## src/rtl/register_bank.sv

```systemverilog
// Parametrised register bank: one write port, two combinational read ports, and a clear sweeper.
// Optional write-first forwarding on the read ports is enabled by REGISTER_BANK_BYPASS_EN.
module register_bank #(
  parameter int WIDTH = 16,
  parameter int DEPTH = 8,
  localparam int AW = $clog2(DEPTH)
) (
  input  logic             clk,
  input  logic             rst,
  input  logic [WIDTH-1:0] val,
  input  logic             load,
  input  logic [AW-1:0]    waddr,
  input  logic [AW-1:0]    raddr_a,
  input  logic [AW-1:0]    raddr_b,
  input  logic             clear,
  output logic [WIDTH-1:0] out_a,
  output logic [WIDTH-1:0] out_b,
  output logic             busy,
  output logic             drop
);

  typedef enum logic {
    IDLE,
    SWEEP
  } state_e;

  state_e           state_q, state_d;
  logic [AW-1:0]    idx_q, idx_d;
  logic             drop_q, drop_d;
  logic [WIDTH-1:0] mem_q [DEPTH];
  logic [WIDTH-1:0] mem_d [DEPTH];
  logic             wr_accept;

  function automatic logic in_range(input logic [AW-1:0] addr);
    return int'(addr) < DEPTH;
  endfunction

  assign wr_accept = (state_q == IDLE) && !clear && load && in_range(waddr);

  always_comb begin
    state_d = state_q;
    idx_d   = idx_q;
    drop_d  = 1'b0;
    mem_d   = mem_q;
    unique case (state_q)
      IDLE: begin
        if (clear) begin
          // Clear wins over a coincident load; that load is reported as dropped.
          state_d = SWEEP;
          idx_d   = '0;
          drop_d  = load;
        end else if (load) begin
          if (in_range(waddr)) begin
            mem_d[waddr] = val;
          end else begin
            drop_d = 1'b1;
          end
        end
      end
      SWEEP: begin
        mem_d[idx_q] = '0;
        drop_d       = load;
        if (idx_q == AW'(DEPTH - 1)) begin
          state_d = IDLE;
          idx_d   = '0;
        end else begin
          idx_d = idx_q + 1'b1;
        end
      end
      default: state_d = IDLE;
    endcase
  end

  always_ff @(posedge clk) begin
    if (rst) begin
      state_q <= IDLE;
      idx_q   <= '0;
      drop_q  <= 1'b0;
      mem_q   <= '{default: '0};
    end else begin
      state_q <= state_d;
      idx_q   <= idx_d;
      drop_q  <= drop_d;
      mem_q   <= mem_d;
    end
  end

  always_comb begin
    out_a = '0;
    out_b = '0;
    if (in_range(raddr_a)) out_a = mem_q[raddr_a];
    if (in_range(raddr_b)) out_b = mem_q[raddr_b];
`ifdef REGISTER_BANK_BYPASS_EN
    if (wr_accept && (raddr_a == waddr)) out_a = val;
    if (wr_accept && (raddr_b == waddr)) out_b = val;
`endif
  end

  assign busy = (state_q == SWEEP);
  assign drop = drop_q;

`ifndef REGISTER_BANK_BYPASS_EN
  logic unused_wr_accept;
  assign unused_wr_accept = wr_accept;
`endif

endmodule

```

## config.mk

```make
export PLATFORM = ihp-sg13g2
export DESIGN_NAME = register_bank
export DESIGN_NICKNAME = d
export VERILOG_FILES = /design/src/rtl/register_bank.sv
export SDC_FILE = /design/constraint.sdc
export NUM_CORES = 1
export LEC_CHECK = 0
export BUFFER_PORTS_ARGS = -buffer_cell sg13g2_buf_2
export CORE_UTILIZATION = 55
export DETAILED_ROUTE_END_ITERATION = 10
export GPL_ROUTABILITY_DRIVEN = 1
export PLACE_DENSITY_LB_ADDON = 0.12
export RECOVER_POWER = 25
export SLEW_MARGIN = 20
export SYNTH_ARGS = -nofsm -noshare
export SYNTH_HDL_FRONTEND = slang
export SYNTH_SLANG_ARGS = --single-unit
```

## constraint.sdc

```tcl
create_clock -name clk -period 0.95 [get_ports clk]
set_clock_uncertainty 0.1 [all_clocks]
set_input_delay 0.095 -clock clk [delete_from_list [all_inputs] [get_ports clk]]
set_output_delay 0.095 -clock clk [all_outputs]
set_load 0.02 [all_outputs]
```

# Yosys cells after proc, flatten, opt, wreduce, memory -nomap -nowiden
# Index checks and enable logic that the tools add are counted.
# totals
wordCells,54
out_inout_bits,34
ff_bits,133
input_bits,29
# op_classes
magnitude_cmp,6
n_reduce_logical,3
add_sub_neg,1
eq_ne,4
bitwise_logic,7
mux,22
# ops
op,count
$mux W128,2
$pmux W128 S2,1
$and A128 B128 Y128,1
$bwmux W128,1
$not A128 Y128,1
$bmux W16 S3,2
$demux W16 S3,2
$mux W16,6
$ge A4 B4 Y1 const B,4
$not A3 Y4,4
$lt A4 B1 Y1 const B,2
$mux W3,2
$ne A2 B2 Y1 const B,3
$pmux W3 S2,1
$pmux W1 S2,2
$add A3 B1 Y3 const B,1
$eq A3 B3 Y1 const B,1
$mux W1,3
$logic_and A1 B1 Y1,2
$reduce_and A2 Y1,1
$not A1 Y1,1

# Logic depth before layout (Yosys ltp)
# Gate-level depths: netlist of the first run.
# depth
word_depth,9
ltp_mapped,7
mapped_depth_nobuf,3

# Least setup slack after synthesis of the first run
# Ideal clock, no wire load.
# synth_timing
path_kind,reg2reg
startpoint,register state_q (netlist: busy)
endpoint,register mem_q[5] (netlist bit)
path_buffers,3
t_arrival_ns,0.908
required_time_ns,0.732
synth_period_minus_slack_ns,1.127
path_stages_with_launch,7
path_slack_ns,-0.177
setup_ns,0.118
cell_sequence,dfrbpq_1 > buf_8 > nor2_2 > nand4_1 > buf_4 > buf_8 > mux2_1
# synth_between
elab_chain_len,3
elab_cells_between_ends,5
cone_classes,eq/ne: 2; mux: 1; bitwise: 1; reduce/logical: 1
# synth_rtl
item,line,source
"start, declared",27,"state_e state_q, state_d;"
"start signal, assigned",81,state_q <= state_d;
$not A1 Y1,-,
$ne A2 B2 Y1 (no source line),-,
$reduce_and A2 Y1 (no source line),-,
"end signal, assigned",84,mem_q <= mem_d;
"end, declared",30,logic [WIDTH-1:0] mem_q [DEPTH];
# Parallel ways exist; a longest one is shown, timed or not.
# A chain may end at the register's enable or synchronous reset.

# Final worst setup path of the first run
# layout_timing
startpoint,register mem_q[94] (netlist bit)
endpoint,output port out_a[14]
# layout_between
elab_chain_len,3
# layout_rtl
item,line,source
$bmux W16 S3,91,if (in_range(raddr_a)) out_a = mem_q[raddr_a];
$mux W16 (implied by the code) (2 in a row),91,
"end, declared",16,"output logic [WIDTH-1:0] out_a,"
# No other way between the ends. The select of a mux whose other input is x is not followed.

==> results of run 1 <==
## registers in the layout (all words and copies together) (netlist names)
name,flops
drop,1
mem_q,128
busy,1
idx_q,3
## layout make-up
class,count,area (µm²),share of cell area (%)
clock inverter,5,27.2,0.121
sequential,133,6670,29.7
tie,133,965,4.29
clock buffer,50,1510,6.72
multi-input combinational,514,8240,36.6
timing repair buffer,288,4980,22.2
inverter,17,92.5,0.411
## routing by layer
layer   share of wire (%)  vias up  GRT usage (%)
Metal4                5.0        0          0.831
Metal2                 56     3320           31.9
Metal1                  -     3521              -
Metal5                  0        -              0
Metal3                 39      253           16.6
## power breakdown
part           switching (mW)  total (mW)  internal [mW]
clock network            2.13        7.14           5.01
registers              0.0348        7.72           7.69
logic                   0.616        1.61          0.991
total                    2.78        16.5           13.7
## path summary, 6_finish.rpt
| check | to | from | cells past startpoint |
|---|---|---|---|
| min reg2reg | mem_q[30] | mem_q[30] | 3 |
| max | out_a[14] | mem_q[94] | 3 |
| min | mem_q[48] | val[0] | 4 |
| max reg2reg | mem_q[103] | busy | 5 |
## repair_timing
| item | in CTS | in global routing |
|---|---|---|
| pin swaps | 11 | 5 |
| hold endpoints to repair | 98 | 0 |
| resized for setup | 165 | 57 |
| setup buffers | 23 | 13 |
| hold buffers | 14 | 0 |
| setup endpoints to repair | 160 | 164 |
| cloned | 0 | 0 |
## per-stage QoR
stage | std cells | area (µm²)
floorplan | 898 | 16900
global placement | 1036 | 19100
global route | 1140 | 22500
detailed placement | 1038 | 19100
finish | 1140 | 22500
CTS | 1130 | 22100
## placed cells by master, fill, tap and decap left out, types with 4 or more instances in the layout
cell | netlist | routed
nor3_1 | 19 | 18
nor2b_1 | 22 | 18
buf_4 | 12 | 24
tiehi | 1 | 133
dfrbpq_1 | 133 | 48
mux4_1 | 64 | 64
buf_16 | 0 | 42
buf_2 | 31 | 64
mux2_1 | 160 | 152
buf_8 | 6 | 124
dfrbpq_2 | 0 | 85
nand2b_1 | 112 | 112
nor2b_2 | 0 | 4
inv_1 | 17 | 22
buf_1 | 52 | 70
a21oi_1 | 115 | 78
a21oi_2 | 0 | 37
mux2_2 | 0 | 8
nand3_1 | 4 | 4
dlygate4sd3_1 | 0 | 14
## worst max-delay path: stages (launching register included)
cell	delay, ns
dfrbpq_1	0.19
mux4_1	0.22
mux2_1	0.16
buf_8	0.09
## logic make-up (layout without fill, tap and decap cells)
group,Yosys count,count (layout),synth area share [%]
AOI/OAI and AO/OA,117,117,6.83
other,1,133,0.0466
muxes,224,224,34.3
and+or+nand+nor,173,173,10.1
buffers and inverters,118,360,6.85
DFF,133,133,41.9
==> results.toml, run 1 <==
[status]
outcome = "finished, violations left"
violations = "max-fanout violations, negative setup slack"

[die]
start_util_pct = 55.9
io_pins = 63
die_w_um = 203
tap_cells = 0
coreArea_um2 = 27900
die_h_um = 203
design.die.area_um2 = 41300
num_rows = 44

[sta]
slew_headroom_pct = 91.6
setup_violations = 163
hold_violations = 0
layout_setup_ws_ns = -0.276
maxSlewViolCount = 0
finalCritPeriodShare_pct = 129
rsz0062_at_grt = "yes"
max_freq_mhz = 816
fin_crit_ns = 1.23
setup_tns_ns = -27.44
worst_hold_slack_ns = 0.0151
drv_fanout = 1
tightest_slew_ns = 0.211

[place]
io_buffer_count = 62
preCtsSetupSlack_ns = -0.478
hpwlAfterDp_um = 26700
gp_congestion = 0.522

[global_route]
grt_pass1_vias = 7296
antenna_found_initial = 0
track_usage_pct = 11.8
grt_overflow_total = 0
grt_pass1_wl_um = 55300
grt_max_degree = 17

[worst_setup_path]
start_kind = "flip-flop"
worstPathArrival_ns = 1.03
end_kind = "primary output"
cp_max_fo = 3
regToRegSetupSlack_ns = -0.21
required_ns = 0.75
path_class = "reg2out"

[clocking]
h-tree-depth = 5
clk_latency_ns = 0.37
cts_root_buf = "buf_8"
cts_buffer_depth = 3
cts_sinks = 133
cts_made_buffers = 49
cts_tree = "done"
clkTransAtPathRegs_ns = 0.03

[final_layout]
area_growth_pct = 44.5
layout.nets = 1165
fillers = 954
drive_above_1_share_pct = 34.7
final_util_pct = 80.7
antenna_cells = 0

[yosys]
yosysWarnings = 1
synth.most_common_cell = "mux2_1"
yosysTopAreaCellShare_pct = 41.9
synth_common_cells = "mux2_1 (160), dfrbpq_1 (133), a21oi_1 (115), nand2b_1 (112), mux4_1 (64)"
ys_dominant_reg_cell = "dfrbpq_1"
synthTopCellsByArea = "dfrbpq_1 (42%), mux2_1 (19%), mux4_1 (16%)"
synthesis.area_um2 = 15600
avgSynthCellArea_um2 = 20.3
synth_cells = 766
ys_types = 23
synth.largest_area_cell = "dfrbpq_1"
ys_seq_elements = 133
synth.yosys.seq_area_share_pct = 41.9

[detailed_routing]
wl_metal4_um = 1850
viasPerCell = 6.22
wl_per_cell_um = 32.7
drc = 0
wl_metal3_um = 14400
drt_wl_total_um = 37300
ant_nets = 0
dr.pass1.iters = 5
metal2Wirelength_um = 21000
drtIter0Drc = 392
num_vias = 7094

[power]
powerDensity_nw_per_um2 = 732
max-vdd-ir-drop_mv = 19.8
p_leak_nw = 589
power_mw = 16.5

[job]
max_cap_viol_count = 0

[worst_hold_path]
hold_path.class = "in2reg"
Power figures use the tool's default switching activity.
==> run 2, diff against run 1 <==
Settings changed: CORE_UTILIZATION 55 to 58.
Clock period 0.95 ns to 1.55 ns, I/O delays scaled along.
==> results.toml, run 2 (synthesis results as in run 1) <==
[final_layout]
layout.nets = 1061
area_growth_pct = 20.1
final_common_cell = "mux2_1"
stdcell_area_um2 = 18700
drive_above_1_share_pct = 13.1
regMostFlops = "mem_q"
largestRegisters = "mem_q (128), idx_q (3)"
layout_common_cells = "mux2_1 (160), dfrbpq_1 (133), tiehi (133)"
largest_reg_flops = 128
antenna_cells = 0

[place]
io_buffer_count = 62
preCtsSetupSlack_ns = 0.180
placed_area_um2 = 17200
hpwlAfterDp_um = 25700
gp_congestion = 0.497

[detailed_routing]
drtIter0Drc = 441
num_vias = 6619
wl_metal3_um = 14600
wl_metal4_um = 1140
viasPerCell = 6.40
dr.pass1.iters = 5
drc = 0
ant_nets = 0
drt_wl_total_um = 33800
metal2Wirelength_um = 18100
wl_per_cell_um = 32.6

[clocking]
cts_made_buffers = 49
clk_latency_ns = 0.37
clkTransAtPathRegs_ns = 0.03
cts_buffer_depth = 3
cts_tree = "done"
h-tree-depth = 5
cts_root_buf = "buf_8"
cts_sinks = 133
post_cts_resize_count = 0

[job]
max_cap_viol_count = 0

[worst_setup_path]
r2r_cells = 5
crit_top_cell = "buf_1"
regToRegSetupSlack_ns = 0.17
crit_end = "mem_q[107]"
timing.rr.end = "mem_q[107]"
required_ns = 1.70
timing.critical_path.slowest_stage_cell = "dfrbpq_1"
startpoint = "busy"
path_cells = "nor2b_1, buf_1, buf_1, a21oi_1, mux2_1"
worstPathArrival_ns = 1.53
end_kind = "flip-flop"
cp_max_fo = 8
slowest_delay_ns = 0.25
path_class = "reg2reg"
start_kind = "flip-flop"
rr_startpoint = "busy"

[sta]
rsz0062_at_grt = "no"
hold_violations = 0
setup_tns_ns = 0
max_freq_mhz = 725
finalCritPeriodShare_pct = 88.9
fin_crit_ns = 1.38
drv_fanout = 1
tightest_slew_ns = 0.482
layout_setup_ws_ns = 0.171
maxSlewViolCount = 0
slew_headroom_pct = 80.8
worst_hold_slack_ns = 0.0583
setup_violations = 0

[worst_hold_path]
hold_path.class = "in2reg"
min_from = "waddr[1]"

[die]
tap_cells = 0
die_h_um = 199
design.die.area_um2 = 39500
start_util_pct = 60.1
num_rows = 42
die_w_um = 199
coreArea_um2 = 25900
io_pins = 63

[status]
outcome = "finished, violations left"
violations = "max-fanout violations"

[global_route]
antenna_found_initial = 0
track_usage_pct = 11.5
grt_overflow_total = 0
grt_pass1_vias = 6788
grt_max_degree = 17
grt_pass1_wl_um = 50900

[power]
p_leak_nw = 581
max-vdd-ir-drop_mv = 5.57
powerDensity_nw_per_um2 = 522
power_mw = 9.76
==> run 2: changes by cell type in the layout (fill, tap and decap cells not counted), sizes merged <==
cell,before,now
buf,324,232
dlygate4sd3,14,1
==> run 2: repair_timing <==
action                     in CTS  in global routing
hold buffers                    1                  0
setup buffers                   0                  0
setup endpoints to repair       0                  0
hold endpoints to repair        1                  0
==> run 2: report_power, final <==
| part | total [mW] | internal [mW] | switching [mW] |
|---|---|---|---|
| Clock | 4.37 | 3.07 | 1.30 |
| Combinational | 0.674 | 0.362 | 0.312 |
| Sequential | 4.72 | 4.70 | 0.0219 |
| Total | 9.76 | 8.13 | 1.63 |
==> run 2: worst min path at each step <==
stage / end / slack [ns] / depth (start not counted)
after floorplan: drop / 0.14 / 2
after global placement: drop / 0.23 / 3
after detailed placement: drop / 0.23 / 3
after CTS: mem_q[75] / 0.04 / 3
after global routing: mem_q[53] / 0.06 / 3
final: mem_q[21] / 0.06 / 3
==> run 2: worst max-delay path: cells and delay by family (launching register included) <==
family | cells | cell delay, ns
buf+inv | 2 | 0.48
flops | 1 | 0.25
simple gates | 1 | 0.18
mux | 1 | 0.13
compound gates | 1 | 0.11
==> run 2: area by class of cell <==
type | count | area, µm²
multi-input combinational | 514 | 7980
fill | 1133 | 7220
sequential | 133 | 6520
timing repair buffer | 184 | 1610
clock buffer | 49 | 1500
tie | 133 | 965
inverter | 17 | 92.5
clock inverter | 5 | 27.2
==> run 2: metrics by stage <==
stage | utilization [%] | instances
2_1_floorplan | - | 898
6_report | 72.1 | 1035
5_1_grt | 72.1 | 1035
3_3_place_gp | 66.3 | 980
3_5_place_dp | 66.3 | 980
4_1_cts | 72.2 | 1035
==> run 2: routing by layer <==
layer / track usage [%] / up-vias / part of all wire, %
Metal2: 29.0 / 3108 / 53
Metal5: 0 / - / 0
Metal3: 17.8 / 199 / 43
Metal1: - / 3312 / -
Metal4: 0.313 / 0 / 3.4
